### src/rtl/regbank_pkg.sv
// regbank_pkg
//  Shared defaults for the parametrised register bank: data width, register
//  count and address width, plus data/address typedefs at those defaults.
//  No ports; imported by regbank_param and regbank_rdport.
package regbank_pkg;

  localparam int DW_DEFAULT   = 9;
  localparam int NREG_DEFAULT = 10;
  localparam int AW_DEFAULT   = 4;

  typedef logic [DW_DEFAULT-1:0] data_t;
  typedef logic [AW_DEFAULT-1:0] addr_t;

endpackage

### src/rtl/regbank_rdport.sv
// regbank_rdport
//  One registered read port of the register bank: address range check,
//  write-to-read bypass compare and the output register for data and busy.
// Ports
//  clk       in   clock, rising edge
//  rst_n     in   asynchronous active-low reset
//  rd_en     in   load the output register this cycle
//  sr        in   read address
//  regs      in   flattened storage array, register i at [i*DW +: DW]
//  busy_nxt  in   next-state busy vector (same-cycle reserve/write applied)
//  wr_ok     in   a write to storage takes effect this cycle
//  dr        in   write address
//  din       in   write data
//  dsr       out  registered read data
//  busy      out  registered busy flag of sr
//  oor       out  combinational: out-of-range read attempted this cycle
module regbank_rdport
  import regbank_pkg::*;
#(
  parameter int DW   = DW_DEFAULT,
  parameter int NREG = NREG_DEFAULT,
  parameter int AW   = AW_DEFAULT
) (
  input  logic               clk,
  input  logic               rst_n,
  input  logic               rd_en,
  input  logic [AW-1:0]      sr,
  input  logic [NREG*DW-1:0] regs,
  input  logic [NREG-1:0]    busy_nxt,
  input  logic               wr_ok,
  input  logic [AW-1:0]      dr,
  input  logic [DW-1:0]      din,
  output logic [DW-1:0]      dsr,
  output logic               busy,
  output logic               oor
);

  localparam logic [AW:0] NREG_A = (AW+1)'(NREG);

  logic          in_range;
  logic [DW-1:0] raw_data;
  logic          raw_busy;

  // Decode-style mux so an out-of-range address simply selects nothing
  always_comb begin
    in_range = ({1'b0, sr} < NREG_A);
    raw_data = '0;
    raw_busy = 1'b0;
    for (int i = 0; i < NREG; i++) begin
      if (sr == AW'(i)) begin
        raw_data = regs[i*DW +: DW];
        raw_busy = busy_nxt[i];
      end
    end
    oor = rd_en & ~in_range;
  end

  // A write landing on the same register in the read cycle is forwarded
  always_ff @(posedge clk or negedge rst_n) begin
    if (!rst_n) begin
      dsr  <= '0;
      busy <= 1'b0;
    end else if (rd_en) begin
      if (!in_range) begin
        dsr  <= '0;
        busy <= 1'b0;
      end else if (wr_ok && (dr == sr)) begin
        dsr  <= din;
        busy <= raw_busy;
      end else begin
        dsr  <= raw_data;
        busy <= raw_busy;
      end
    end
  end

endmodule

### src/rtl/regbank_param.sv
// regbank_param
//  NREG x DW register bank with one write port, two registered read ports,
//  write-to-read bypass and a per-register busy scoreboard for issue.
//  Optional feature macro: R0_ZERO_EN (register 0 hardwired to zero).
// Ports
//  clk       in   clock, rising edge
//  rst_n     in   asynchronous active-low reset
//  rd_en     in   sample both read ports this cycle
//  sr1/sr2   in   read addresses
//  dsr1/dsr2 out  registered read data
//  busy1/2   out  registered busy flags of sr1/sr2
//  rd_valid  out  read outputs valid this cycle
//  write     in   write strobe
//  dr        in   write address
//  din       in   write data
//  rsv_en    in   reserve (mark busy) register rsv_dr
//  rsv_dr    in   register to reserve
//  addr_err  out  sticky out-of-range address flag
module regbank_param
  import regbank_pkg::*;
#(
  parameter int DW   = DW_DEFAULT,
  parameter int NREG = NREG_DEFAULT,
  parameter int AW   = AW_DEFAULT
) (
  input  logic          clk,
  input  logic          rst_n,
  input  logic          rd_en,
  input  logic [AW-1:0] sr1,
  input  logic [AW-1:0] sr2,
  output logic [DW-1:0] dsr1,
  output logic [DW-1:0] dsr2,
  output logic          busy1,
  output logic          busy2,
  output logic          rd_valid,
  input  logic          write,
  input  logic [AW-1:0] dr,
  input  logic [DW-1:0] din,
  input  logic          rsv_en,
  input  logic [AW-1:0] rsv_dr,
  output logic          addr_err
);

  localparam logic [AW:0] NREG_A = (AW+1)'(NREG);

  logic [DW-1:0]      mem [NREG];
  logic [NREG*DW-1:0] regs_flat;
  logic [NREG-1:0]    busy_q;
  logic [NREG-1:0]    busy_nxt;

  logic wr_in_range;
  logic rsv_in_range;
  logic wr_ok;
  logic rsv_ok;
  logic wr_err;
  logic rsv_err;
  logic oor1;
  logic oor2;

  assign wr_in_range  = ({1'b0, dr} < NREG_A);
  assign rsv_in_range = ({1'b0, rsv_dr} < NREG_A);
  assign wr_err       = write & ~wr_in_range;
  assign rsv_err      = rsv_en & ~rsv_in_range;

`ifdef R0_ZERO_EN
  // Register 0 is constant zero: writes and reserves to it are silently dropped
  assign wr_ok  = write & wr_in_range & (dr != '0);
  assign rsv_ok = rsv_en & rsv_in_range & (rsv_dr != '0);
`else
  assign wr_ok  = write & wr_in_range;
  assign rsv_ok = rsv_en & rsv_in_range;
`endif

  // Reserve is applied after the write clear so a same-cycle reserve wins
  always_comb begin
    busy_nxt = busy_q;
    for (int i = 0; i < NREG; i++) begin
      if (wr_ok && (dr == AW'(i))) busy_nxt[i] = 1'b0;
      if (rsv_ok && (rsv_dr == AW'(i))) busy_nxt[i] = 1'b1;
    end
  end

  always_comb begin
    regs_flat = '0;
    for (int i = 0; i < NREG; i++) regs_flat[i*DW +: DW] = mem[i];
  end

  always_ff @(posedge clk or negedge rst_n) begin
    if (!rst_n) begin
      for (int i = 0; i < NREG; i++) mem[i] <= '0;
      busy_q   <= '0;
      rd_valid <= 1'b0;
      addr_err <= 1'b0;
    end else begin
      for (int i = 0; i < NREG; i++) begin
        if (wr_ok && (dr == AW'(i))) mem[i] <= din;
      end
      busy_q   <= busy_nxt;
      rd_valid <= rd_en;
      addr_err <= addr_err | wr_err | rsv_err | oor1 | oor2;
    end
  end

  regbank_rdport #(.DW(DW), .NREG(NREG), .AW(AW)) u_rd1 (
    .clk      (clk),
    .rst_n    (rst_n),
    .rd_en    (rd_en),
    .sr       (sr1),
    .regs     (regs_flat),
    .busy_nxt (busy_nxt),
    .wr_ok    (wr_ok),
    .dr       (dr),
    .din      (din),
    .dsr      (dsr1),
    .busy     (busy1),
    .oor      (oor1)
  );

  regbank_rdport #(.DW(DW), .NREG(NREG), .AW(AW)) u_rd2 (
    .clk      (clk),
    .rst_n    (rst_n),
    .rd_en    (rd_en),
    .sr       (sr2),
    .regs     (regs_flat),
    .busy_nxt (busy_nxt),
    .wr_ok    (wr_ok),
    .dr       (dr),
    .din      (din),
    .dsr      (dsr2),
    .busy     (busy2),
    .oor      (oor2)
  );

endmodule

### config.mk
export PLATFORM = asap7
export DESIGN_NAME = regbank_param
export DESIGN_NICKNAME = d
export VERILOG_FILES = /design/src/rtl/regbank_pkg.sv /design/src/rtl/regbank_rdport.sv /design/src/rtl/regbank_param.sv
export SDC_FILE = /design/constraint.sdc
export NUM_CORES = 1
export LEC_CHECK = 0
export BUFFER_PORTS_ARGS = -buffer_cell BUFx2_ASAP7_75t_R
export CORE_UTILIZATION = 30
export CORNER = TC
export DETAILED_ROUTE_END_ITERATION = 10
export PLACE_DENSITY = 0.51
export SLEW_MARGIN = 20
export SYNTH_ARGS = -nofsm -noshare
export SYNTH_HDL_FRONTEND = slang
export SYNTH_SLANG_ARGS = --single-unit
export TNS_END_PERCENT = 1
### constraint.sdc
# times in ps, capacitances in fF
create_clock -name clk -period 390 [get_ports clk]
set_clock_uncertainty 20 [all_clocks]
set_input_delay 97.5 -clock clk [delete_from_list [all_inputs] [get_ports clk]]
set_output_delay 97.5 -clock clk [all_outputs]
set_load 2 [all_outputs]
After elaboration in Yosys (flattened, before gate mapping)
Cells that the tools add are included.
{"block": "classes", "magnitude_cmp": 4, "eq_ne": 38, "muxes": 66, "bitwise_logic": 14, "reduce_logical": 26}
{"op": "$mux W9", "count": 24}
{"op": "$eq A4 B3 Y1 const B", "count": 16}
{"op": "$mux W1", "count": 42}
{"op": "$eq A4 B2 Y1 const B", "count": 8}
{"op": "$eq A4 B4 Y1 const B", "count": 8}
{"op": "$logic_and A1 B1 Y1", "count": 22}
{"op": "$eq A4 B1 Y1 const B", "count": 4}
{"op": "$logic_not A4 Y1", "count": 4}
{"op": "$lt A4 B4 Y1 const B", "count": 4}
{"op": "$eq A4 B4 Y1", "count": 2}
{"op": "$and A1 B1 Y1", "count": 6}
{"op": "$not A1 Y1", "count": 4}
{"op": "$or A1 B1 Y1", "count": 4}
{"block": "totals", "register_bits": 122, "in_bits": 30, "output_inout_bits": 22, "wordCells": 165}

Logic depth before layout (Yosys ltp)
Gate-level depths: netlist of run 1.
{"block": "logic_depth", "depth_word": 16, "depth_mapped": 8, "depth_no_buf": 6}

By module
A second synthesis of run 1 with hierarchy kept.
{"block": "hier_totals", "cells_unflattened": 866, "area_unflattened_um2": 112.908}
{"mod": "regbank_param", "n_inst": 1, "cells_per_inst": 454, "area_each_um2": 68.176, "seq_area_each_um2": 38.666}
{"mod": "regbank_rdport", "n_inst": 2, "cells_per_inst": 206, "area_each_um2": 22.366, "seq_area_each_um2": 3.791}

Worst setup path after synthesis of run 1
Ideal clock, no wire load.
{"block": "synth_timing", "kind": "input to register", "startpoint": "in sr1[0]", "endpoint": "reg u_rd1.dsr[8]", "setup_time_ps": 28.1, "t_arrival_ps": 311.0, "required_ps": 341.9, "setup_slack_ps": 30.9, "stages": 8, "path_buffers": 2, "path_cell_list": "BUFx2 > INVx1 > OR4x1 > BUFx2 > OA222x2 > AND3x1 > OA211x2 > OAI22x1"}
{"block": "synth_between", "elab_chain_len": 13, "word_cells_on_any_way": 25, "classes_between": "order compare: 1; eq/ne: 10; mux: 12; reduce/logical: 2"}
{"item": "start: declaration", "line": "regbank_param.sv:29", "text": "input logic [AW-1:0] sr1,"}
{"item": "$logic_not A4 Y1", "line": "regbank_rdport.sv:50", "text": "if (sr == AW'(i)) begin"}
{"item": "$mux W9 (10 in series)", "line": "regbank_rdport.sv:50"}
{"item": "$mux W9", "line": "regbank_rdport.sv:67", "text": "end else if (wr_ok && (dr == sr)) begin"}
{"item": "$mux W9 *", "line": "regbank_rdport.sv:64", "text": "if (!in_range) begin"}
{"item": "end signal: assignment", "line": "regbank_rdport.sv:68", "text": "dsr <= din;"}
{"item": "end signal: assignment", "line": "regbank_rdport.sv:71", "text": "dsr <= raw_data;"}
{"item": "end: declaration", "line": "regbank_rdport.sv:33", "text": "output logic [DW-1:0] dsr,"}
Mark *: on every way between the ends. The rest lies on a longest branch, timed or not.
A chain may end at the register's enable or synchronous reset.

Worst setup path after layout of run 1
{"block": "layout_timing", "startpoint": "reg u_rd1.dsr[3]", "endpoint": "out dsr1[3]"}
{"item": "end: declaration", "line": "regbank_param.sv:31", "text": "output logic [DW-1:0] dsr1,"}
No word-level cell between the ends.

==> results of run 1 <==
## sequential cells by signal (all words and copies together), names as in the netlist
name        cells
u_rd1.busy      1
u_rd1.dsr       9
addr_err        1
rd_valid        1
u_rd2.dsr       9
mem            90
u_rd2.busy      1
busy_q         10
## logic make-up after synthesis
kind of cell / Yosys count / synth area share (%)
DFF: 122 / 44.43
other: 1 / 0.04202
and+or+nand+nor: 200 / 17.62
buffers and inverters: 127 / 7.662
xor gates and xnor gates: 8 / 1.233
AOI/OAI and AO/OA: 249 / 29.01
## power by group through the flow
stage,Clock (mW),Sequential [mW],Combinational (mW)
finish,0.413,0.509,0.275
global route,0.432,0.514,0.288
global placement,0,0.518,0.271
floorplan,0,0.501,0.226
detailed placement,0,0.515,0.274
CTS,0.419,0.509,0.275
## worst max-delay path, stage by stage (launching register included)
cell         delay, ps
DFFASRHQNx1         71
INVx1               15
BUFx2               23
## final cells by class
type	count	area, µm²	share of cell area, %
inverters	58	2.595	2.134
multi-input cells	457	49.82	40.97
repair buffers	94	8.369	6.882
tie cells	122	5.336	4.388
clock inverters	8	0.6415	0.5275
clock buffers	24	4.636	3.812
flip-flops and latches	122	46.25	38.03
well taps	136	3.966	3.261
## cell usage in the layout, fill, tap and decap left out, types with 9 or more instances in the layout
master / n
OR5x1: 10
OA21x2: 90
OAI21x1: 20
OA22x2: 18
AND2x2: 21
NOR2x1: 30
BUFx6f: 15
OR4x1: 20
AO21x1: 33
BUFx3: 29
BUFx10: 21
NAND2x1: 73
AND4x1: 9
OAI22x1: 21
TIEHIx1: 122
AND3x1: 23
DFFASRHQNx1: 122
OA222x2: 36
INVx1: 56
OA211x2: 20
BUFx2: 51
## worst min-delay path by stage
stage / to
floorplan: u_rd1.dsr[8]$_DFFE_PN0P_
global placement: u_rd2.dsr[4]$_DFFE_PN0P_
detailed placement: u_rd2.dsr[4]$_DFFE_PN0P_
CTS: busy_q[0]$_DFF_PN0_
global route: mem[78]$_DFFE_PN0P_
finish: mem[60]$_DFFE_PN0P_
## routing by layer
layer	part of all wire (%)	wire length, µm	vias up
M1	-	-	2770
M2	44	1248	4701
M3	47	1322	443
M4	7.1	201	40
M5	2.1	60	0
M6	0	0	0
M7	0	0	-
==> summary.txt, run 1 <==
Outcome
  • Status: finished, final reports clean

Power
  • NetSw: 359.6 µW
  • Tot Pwr: about 1.2 mW
  • Seq pwr share: between 40% and 50%
  • Static Leakage: between 80 and 90 nW
  • Net Sw Frac: 30.06%
  • Power density over cell area: 9839 nW/µm²
  • Clock power share: between 30% and 40%
  • Peak VDD IR: roughly 2.6 mV
  • Internal power: between 800 and 900 µW
  • Comb power frac: between 20 and 25%

Timing
  • Setup ws final: a little under 80 ps
  • Relative slew margins: 58.74%
  • Fin Hold WS: roughly 5.8 ps
  • Fin Setup TNS: 0 ps
  • Max Fclk: about 3.2 GHz
  • Fin crit period: ~310 ps
  • Setup violations, final: 0
  • Final period utilization: ~80%
  • Final hold violation count: 0
  • Worst-margin pin slew: 132.0 ps
  • Number of max-slew violations in the final report: 0
  • RSZ-0062 raised after global routing: false

Setup path
  • Worst path required time: between 200 and 300 ps
  • R2R setup slack: between 150 and 200 ps
  • Critical path launch point type: flip-flop
  • Worst Path Max Fanout: 2
  • CP Capture Type: output port
  • R2r worst-path depth: 5
  • CP Class: reg2out
  • Worst setup path end: dsr1[3]
  • Crit Reg-Reg Endpoint: u_rd2.busy$_DFFE_PN0P_
  • Critical R2R Launch: busy_q[3]$_DFF_PN0_
  • CP startpoint: u_rd1.dsr[3]$_DFFE_PN0P_
  • CP arrival: ~200 ps

Synthesis
  • Top-count cell post-synth: DFFASRHQNx1
  • Async SR Flop Fraction: 100.0%
  • Synth Register Bits: around 120
  • Mapped cell area: 104.1 µm²
  • Yosys top cell by area: DFFASRHQNx1
  • Synth Flop Type: DFFASRHQNx1
  • Synth cell count leaders: DFFASRHQNx1 (122), OA21x2 (90), NAND2x1 (73), BUFx2 (59), INVx1 (56)
  • Yosys warns: 1
  • Seq/Total Area, Yosys: ~44%
  • Synth unique cells: 33
  • Area share of the largest cell type after synthesis: 44.43%
  • Synth top area cells: DFFASRHQNx1 (44%), OA21x2 (8.8%), NAND2x1 (6.1%)
  • Mapped Cells: 707
  • Synth Area per Inst: roughly 0.15 µm²

Place
  • Placed cells: ~1000
  • Dpl cell area: between 100 and 150 µm²
  • IO buf count: ~50
  • Gpl congestion: around 0.56
  • Pre-CTS setup slack: 15.52 ps
  • DP HPWL: between 1500 and 2000 µm

GRT
  • Pin count of the biggest net entering global routing: 37
  • Most used routing layer: M2
  • Global route overflow: 0
  • GR Util M2: between 20% and 30%
  • Global-route wire length before repair: between 4000 and 5000 µm
  • M4 usage: under 10%
  • Vias in the first global route: between 6000 and 7000
  • M3 GRT Util: between 10 and 15%
  • GRT Util Overall: 7.973%

Routing
  • Initial DRC Count: roughly 170
  • Detailed Route WL: approximately 2800 µm
  • Via/cell ratio: approximately 7.8
  • DRC viols: 0
  • Vias: between 7000 and 8000
  • Avg WL per Cell: approximately 2.8 µm
  • ANT nets after route: 0
  • DRT Pass-1 Iters: 4

CTS
  • Clock Path Buffers: 2
  • Root buf cell: BUFx4
  • CTS resizes: 0
  • Hold Buf Count CTS: 0
  • TritonCTS clock tree: done
  • Worst-skew pair later-pin latency: 87 ps
  • Num Clock Sinks: between 100 and 150
  • CTS HTree Levels: 4
  • Clock-pin transition on the worst setup and hold timing paths: ~16 ps
  • Num CTS Buffers: 17
  • Setup Fix Bufs, Post-CTS: 0

Floorplanning
  • Core area: ~340 µm²
  • Row count: 68
  • I/O pin cnt: 52
  • Die area: between 400 and 500 µm²
  • Initial Util: a little under a third
  • Die Y: approximately 21 µm
  • Die X: between 20 and 25 µm

Worst hold path
  • Hold Path Class: in2async

Layout
  • Fin util: a little over a third
  • Area growth syn-to-layout: 16.84%
  • N_diodes: 0
  • FILL cells: roughly 1600
  • Final instance area: 121.6 µm²
  • Layout cell share with drive strength beyond 1: between 30% and 40%
  • Fin cells: 1021
  • Post-layout nets: 902

Run
  • Max cap viols: 0
Note: power is estimated with default switching activity, not from simulation.
==> run 2, diff against run 1 <==
--- a/config.mk
+++ b/config.mk
@@ -5,11 +5,12 @@
 export SDC_FILE = /design/constraint.sdc
 export NUM_CORES = 1
 export LEC_CHECK = 0
+export ABC_AREA = 1
 export BUFFER_PORTS_ARGS = -buffer_cell BUFx2_ASAP7_75t_R
 export CORE_UTILIZATION = 30
 export CORNER = TC
 export DETAILED_ROUTE_END_ITERATION = 10
-export PLACE_DENSITY = 0.51
+export PLACE_DENSITY = 0.53
 export SLEW_MARGIN = 20
 export SYNTH_ARGS = -nofsm -noshare
 export SYNTH_HDL_FRONTEND = slang
==> constraint.sdc (replaced) <==
# times in ps, capacitances in fF
create_clock -name clk -period 259 [get_ports clk]
set_clock_uncertainty 20 [all_clocks]
set_input_delay 64.75 -clock clk [delete_from_list [all_inputs] [get_ports clk]]
set_output_delay 64.75 -clock clk [all_outputs]
set_load 2 [all_outputs]
==> summary.txt, run 2 <==
Layout
  • Layout cell share with drive strength beyond 1: 26.41% (-11 points)
  • Commonest non-fill, non-tap cells in the layout: INVx1 (132), DFFASRHQNx1 (122), TIEHIx1 (122)
  • N_diodes: 0 (unchanged)
  • Top Registers: mem: 90 flops, busy_q: 10 flops
  • Footprint of the multi-input gates: 58.76 µm² (+18%)
  • Post-layout nets: 1168 (+29%)
  • Top reg by flops: mem
  • Area growth syn-to-layout: 24.32%
  • Commonest non-fill, non-tap cell in the layout: INVx1
  • Max reg flops: 90 (unchanged)
  • FILL cells: 1861 (+13%)
  • Sequential Area: 46.25 µm² (unchanged)
  • Fin util: 38.06% (+2.4 points)

Setup path
  • CP startpoint: u_rd2.dsr[2]$_DFFE_PN0P_
  • Worst Path Max Fanout: 2 (unchanged)
  • Worst path required time: 174 ps (-98 ps)
  • Ordered list of cells on the worst path: INVx2 -> BUFx6f
  • Critical R2R Launch: mem[83]$_DFFE_PN0P_
  • Worst path max stage delay: 60 ps (-11 ps)
  • Critical path launch point type: flip-flop
  • CP Class: reg2out
  • Slowest-stage cell, CP: DFFASRHQNx1
  • CP arrival: 182 ps (-12 ps)
  • CP Capture Type: output port

Timing
  • Final hold violation count: 0 (unchanged)
  • Number of max-slew violations in the final report: 0 (unchanged)
  • RSZ-0062 raised after global routing: true
  • Max Fclk: 3.744 GHz
  • Setup violations, final: 21 (+21)
  • Fin crit period: about 270 ps
  • Final period utilization: 103.1%
  • Worst-margin pin slew: 104.1 ps (-27.98 ps)
  • Setup ws final: -8.099 ps (-85.76 ps)
  • Relative slew margins: 67.48% (+8.7 points)

Synthesis
  • Top-count cell post-synth: INVx1
  • Yosys warns: 1 (unchanged)
  • Yosys top cell by area: DFFASRHQNx1
  • Async SR Flop Fraction: 100.0% (unchanged)
  • Synth Register Bits: 122 (unchanged)
  • Mapped Cells: 889 (+26%)
  • Seq/Total Area, Yosys: 40.54% (-3.9 points)
  • Synth Area per Inst: 0.1283 µm² (-13%)
  • Synth cell count leaders: INVx1 (142), NAND2x1 (138), DFFASRHQNx1 (122), AO21x1 (102), NOR2x1 (95)
  • Synth top area cells: DFFASRHQNx1 (41%), NAND2x1 (11%), AO21x1 (7.8%)
  • Synth unique cells: 31 (-6.1%)
  • Area share of the largest cell type after synthesis: 40.54% (-3.9 points)
  • Synth Flop Type: DFFASRHQNx1
  • Mapped cell area: 114.1 µm² (+9.6%)

Power
  • Clock power share: 33.8% (-0.7 points)
  • Comb power frac: 28.9% (+5.9 points)
  • Seq pwr share: 37.3% (-5.2 points)
  • NetSw: 632.7 µW (+76%)
  • Power density over cell area: 12640 nW/µm² (+28%)
  • Peak VDD IR: 4.892 mV (+85%)
  • Tot Pwr: 1.793 mW (+50%)
  • Static Leakage: 112.0 nW (+26%)
  • Net Sw Frac: 35.29% (+5.2 points)
  • Internal power: 1.160 mW (+39%)

CTS
  • Num CTS Buffers: 17 (unchanged)
  • CTS HTree Levels: 4 (unchanged)
  • Num Clock Sinks: 122 (unchanged)
  • Clock-pin transition on the worst setup and hold timing paths: 16 ps (about the same)
  • Root buf cell: BUFx4
  • Clock Path Buffers: 2 (unchanged)
  • Worst-skew pair later-pin latency: 87 ps (about the same)
  • TritonCTS clock tree: done

GRT
  • GRT Util Overall: 7.617% (-0.36 points)
  • Vias in the first global route: 7473 (+11%)
  • Global route overflow: 0 (unchanged)
  • Global-route wire length before repair: 4334 µm (+4.1%)
  • Pin count of the biggest net entering global routing: 48 (+30%)

Routing
  • DRT Pass-1 Iters: 4 (unchanged)
  • DRC viols: 0 (unchanged)
  • Top Metal Used: M5
  • M3 routed WL: 1394 µm (+5.4%)
  • Avg WL per Cell: 2.218 µm (-20%)
  • M4 wire length: 154 µm (-23%)
  • Vias: 8531 (+7.3%)
  • ANT nets after route: 0 (unchanged)
  • Initial DRC Count: 159 (-5.4%)
  • M2 wire length: 1258 µm (+0.80%)
  • Via/cell ratio: 6.598 (-15%)
  • Detailed Route WL: 2868 µm (+1.2%)

Floorplanning
  • Initial Util: 30.61% (+0.091 points)
  • Die X: 21.50 µm (+4.2%)
  • Die area: 462.2 µm² (+8.6%)
  • Die Y: 21.50 µm (+4.2%)
  • I/O pin cnt: 52 (unchanged)
  • Row count: 71 (+4.4%)
  • Core area: 372.7 µm² (+9.3%)

Outcome
  • Failing checks: setup timing
  • Status: finished with violations

Run
  • Max cap viols: 0 (unchanged)

Place
  • Pre-CTS setup slack: -54.94 ps (-70.46 ps)
  • Gpl congestion: 0.5994 (+7.6%)
  • IO buf count: 51 (unchanged)
  • DP HPWL: 2192 µm (+13%)

Worst hold path
  • Hold Crit Start: din[5]
  • Hold Path Class: in2reg
[run 2: cell types whose count changed after synthesis, moves of 20 or more]
cell / before / now
AO21x1: 33 / 102
BUFx2: 59 / 23
INVx1: 56 / 142
OA21x2: 90 / 59
OAI22x1: 21 / 1
NOR2x1: 30 / 95
OA222x2: 36 / 0
AOI21x1: 1 / 36
AOI22x1: 1 / 31
NAND2x1: 73 / 138
[run 2: metal layers]
metal / global-route usage [%] / up-vias
M1: - / 3251
M2: 19.37 / 4862
M3: 15.03 / 358
M4: 1.268 / 60
M5: 1.460 / 0
M6: 0 / 0
M7: 0 / -
[run 2: kinds of logic after synthesis]
kind of cell              Yosys count  share of synthesized area, %
and+or+nand+nor                   305                         24.46
AOI/OAI and AO/OA                 264                         24.95
buffers and inverters             189                         8.883
DFF                               122                         40.54
xor gates and xnor gates            8                         1.125
other                               1                       0.03834
[run 2: power groups by stage]
stage | Clock (mW) | Combinational [mW] | Sequential (mW)
floorplan | 0 | 0.380 | 0.669
global placement | 0 | 0.490 | 0.676
detailed placement | 0 | 0.491 | 0.676
CTS | 0.618 | 0.515 | 0.669
global route | 0.634 | 0.546 | 0.674
finish | 0.606 | 0.517 | 0.669
[run 2: final timing paths]
path	end	slack [ps]	cells after the start
worst max-delay path	dsr2[2]	-8	2
worst min-delay path	mem[86]$_DFFE_PN0P_	6	3
worst max register to register	u_rd1.dsr[2]$_DFFE_PN0P_	29	6
worst min register to register	busy_q[6]$_DFF_PN0_	52	2
max in group asynchronous	mem[59]$_DFFE_PN0P_	155	4
min in group asynchronous	mem[13]$_DFFE_PN0P_	13	4
[run 2: layout make-up]
cell class | instances | share of cell area, %
flip-flops and latches | 122 | 32.61
clock inverters | 13 | 1.522
inverters | 147 | 4.688
repair buffers | 151 | 10.42
multi-input cells | 577 | 41.43
well taps | 142 | 2.920
tie cells | 122 | 3.763
clock buffers | 19 | 2.642
[run 2: repair_timing]
action	CTS	global route
hold buffers	12	0
setup buffers	7	1
endpoints found under the hold margin	41	0
gates resized for setup	35	6
gates cloned	0	0
endpoints found under the setup margin	22	22
[run 2: through the flow]
stage               setup TNS (ps)  cells  instance area, µm²  hold WS (ps)
floorplan                   -759.2   1010               121.3         23.59
CTS                         -190.7   1292               141.5         3.367
finish                      -100.6   1293               141.8         5.798
global route                -308.8   1293               141.8         2.286
detailed placement           -3590   1241               133.3         47.98
global placement             -3502   1241               133.3         47.91
[run 2: worst max-delay path: cells and delay by family, from the launching register on]
kind | cells | cell delay, ps
flip-flops | 1 | 60
buffers and inverters | 2 | 37
==> run 3, diff against run 2 <==
--- a/config.mk
+++ b/config.mk
@@ -6,11 +6,11 @@
 export NUM_CORES = 1
 export LEC_CHECK = 0
 export ABC_AREA = 1
-export BUFFER_PORTS_ARGS = -buffer_cell BUFx2_ASAP7_75t_R
-export CORE_UTILIZATION = 30
+export CORE_UTILIZATION = 55
 export CORNER = TC
 export DETAILED_ROUTE_END_ITERATION = 10
-export PLACE_DENSITY = 0.53
+export DONT_BUFFER_PORTS = 1
+export PLACE_DENSITY = 0.8
 export SLEW_MARGIN = 20
 export SYNTH_ARGS = -nofsm -noshare
 export SYNTH_HDL_FRONTEND = slang
==> summary.txt, run 3 (synthesized netlist as in run 2, its figures left out) <==
Timing
  • Number of max-slew violations in the final report: 0 (unchanged)
  • Final hold violation count: 0 (unchanged)
  • Relative slew margins: 38.58% (-29 points)
  • Fin crit period: 252.6 ps (-14.55 ps)
  • Fin Setup TNS: 0 ps (+100.6 ps)
  • Max Fclk: 3.960 GHz (+5.8%)
  • RSZ-0062 raised after global routing: false
  • Final period utilization: 97.51% (-5.6 points)
  • Setup violations, final: 0 (-100%)
  • Worst-margin pin slew: 196.6 ps (+92.51 ps)
  • Fin Hold WS: 3.213 ps (-2.585 ps)

Setup path
  • Critical path launch point type: flip-flop
  • Worst Path Max Fanout: 2 (unchanged)
  • Worst path required time: 174 ps (about the same)
  • Top Family by Delay on Critical Path: flip-flops
  • CP startpoint: u_rd1.dsr[1]$_DFFE_PN0P_
  • Slowest-stage cell, CP: DFFASRHQNx1
  • Worst path max stage delay: 57 ps (-3 ps)
  • R2R setup slack: 37 ps (+8 ps)
  • CP Capture Type: output port
  • CP arrival: 168 ps (-15 ps)
  • CP Class: reg2out
  • Crit Reg-Reg Endpoint: u_rd1.dsr[4]$_DFFE_PN0P_
  • Ordered list of cells on the worst path: INVx1
  • Critical R2R Launch: mem[85]$_DFFE_PN0P_
  • R2r worst-path depth: 6 (unchanged)
  • Bufs and invs on worst path: 1 (-1)

Run
  • Max cap viols: 0 (unchanged)

CTS
  • Num Clock Sinks: 122 (unchanged)
  • Num CTS Buffers: 17 (unchanged)
  • CTS HTree Levels: 4 (unchanged)
  • TritonCTS clock tree: done
  • Clock Path Buffers: 2 (unchanged)
  • Clock-pin transition on the worst setup and hold timing paths: 14 ps (about the same)
  • Root buf cell: BUFx4
  • Setup Fix Bufs, Post-CTS: 0 (-7)
  • Worst-skew pair later-pin latency: 83 ps (-3 ps)

Place
  • Gpl congestion: 0.6052 (+0.97%)
  • Dpl cell area: 125.3 µm² (-6.0%)
  • IO buf count: 0 (-100%)
  • DP HPWL: 1911 µm (-13%)

Routing
  • DRT Pass-1 Iters: 6 (+2)
  • DRC viols: 0 (unchanged)
  • Avg WL per Cell: 2.137 µm (-3.6%)
  • Vias: 8639 (+1.3%)
  • Detailed Route WL: 2569 µm (-10%)
  • Via/cell ratio: 7.187 (+8.9%)
  • Initial DRC Count: 275 (+73%)
  • ANT nets after route: 0 (unchanged)

Layout
  • Layout cell share with drive strength beyond 1: 21.99% (-4.4 points)
  • Max reg flops: 90 (unchanged)
  • Post-layout nets: 1113 (-4.7%)
  • Top Registers: mem: 90 flops, busy_q: 10 flops
  • Commonest non-fill, non-tap cell in the layout: INVx1
  • Top reg by flops: mem
  • N_diodes: 0 (unchanged)
  • Final instance area: 134.3 µm² (-5.3%)
  • FILL cells: 1058 (-43%)
  • Sequential Area: 46.25 µm² (unchanged)
  • Footprint of the multi-input gates: 58.76 µm² (unchanged)
  • Area growth syn-to-layout: 17.73%
  • Commonest non-fill, non-tap cells in the layout: INVx1 (140), DFFASRHQNx1 (122), TIEHIx1 (122)

Power
  • Static Leakage: 103.2 nW (-7.8%)
  • Power density over cell area: 13040 nW/µm² (+3.1%)
  • Tot Pwr: 1.751 mW (-2.3%)
  • Peak VDD IR: 5.443 mV (+11%)

GRT
  • Global route overflow: 0 (unchanged)
  • Pin count of the biggest net entering global routing: 123 (+160%)
  • Global-route wire length before repair: 4049 µm (-6.6%)
  • Vias in the first global route: 7639 (+2.2%)
  • GRT Util Overall: 12.03% (+4.4 points)

Floorplanning
  • Row count: 53 (-25%)
  • Die Y: 16.40 µm (-24%)
  • Die area: 269.0 µm² (-42%)
  • Die X: 16.40 µm (-24%)
  • Initial Util: 55.50% (+25 points)
  • I/O pin cnt: 52 (unchanged)
  • Core area: 205.5 µm² (-45%)

Worst hold path
  • Hold Crit Start: dr[1]
  • Hold Path End: addr_err$_DFF_PN0_
  • Worst hold path stage count: 2 (-1)
  • Hold Path Class: in2reg

Outcome
  • Status: finished, final reports clean
## run 3: changes by cell type in the layout (fill, tap and decap cells not counted), sizes merged
cell / delta
BUF: -50
CKINVDC: -4
INV: -1
## run 3: through the flow
| step | setup slack [ps] | instances | util (%) |
|---|---|---|---|
| 2_1_floorplan | -19.60 | 1010 | - |
| 3_3_place_gp | -15.11 | 1121 | 60.97 |
| 3_5_place_dp | -20.25 | 1121 | 60.97 |
| 4_1_cts | 2.794 | 1201 | 65.29 |
| 5_1_grt | 0.5792 | 1202 | 65.34 |
| 6_report | 6.447 | 1202 | 65.34 |
## run 3: worst max path at each step
stage / endpoint / slack, ps / depth (start not counted)
2_1_floorplan: u_rd2.dsr[2]$_DFFE_PN0P_ / -20 / 8
3_3_place_gp: u_rd2.dsr[8]$_DFFE_PN0P_ / -15 / 9
3_5_place_dp: u_rd2.dsr[8]$_DFFE_PN0P_ / -20 / 9
4_1_cts: dsr1[2] / 3 / 1
5_1_grt: dsr1[1] / 0.6 / 1
6_report: dsr1[1] / 6 / 1
## run 3: area by class of cell
type	instances	share of cell area, %
multi-input combinational	577	43.75
clock inverter	8	0.4885
sequential	122	34.44
tie	122	3.974
clock buffer	24	3.431
tap	106	2.302
timing repair buffer	96	6.753
inverter	147	4.864
## run 3: power by group
part	switching (mW)	internal [mW]
Sequential	0.0565	0.613
Combinational	0.283	0.185
Clock	0.237	0.376
## run 3: repair_timing
action | 4_1_cts | 5_1_grt
setup endpoints to repair | 0 | 2
endpoints found under the hold margin | 179 | 9
hold buffers | 48 | 1
## run 3: routing by layer
| layer | global-route usage [%] | vias to the layer above | routed length (µm) |
|---|---|---|---|
| M5 | 2.237 | 0 | 60 |
| M4 | 2.437 | 75 | 311 |
| M2 | 29.42 | 4732 | 908 |
| M3 | 24.68 | 691 | 1290 |
| M7 | 0 | - | 0 |
| M1 | - | 3141 | - |
| M6 | 0 | 0 | 0 |
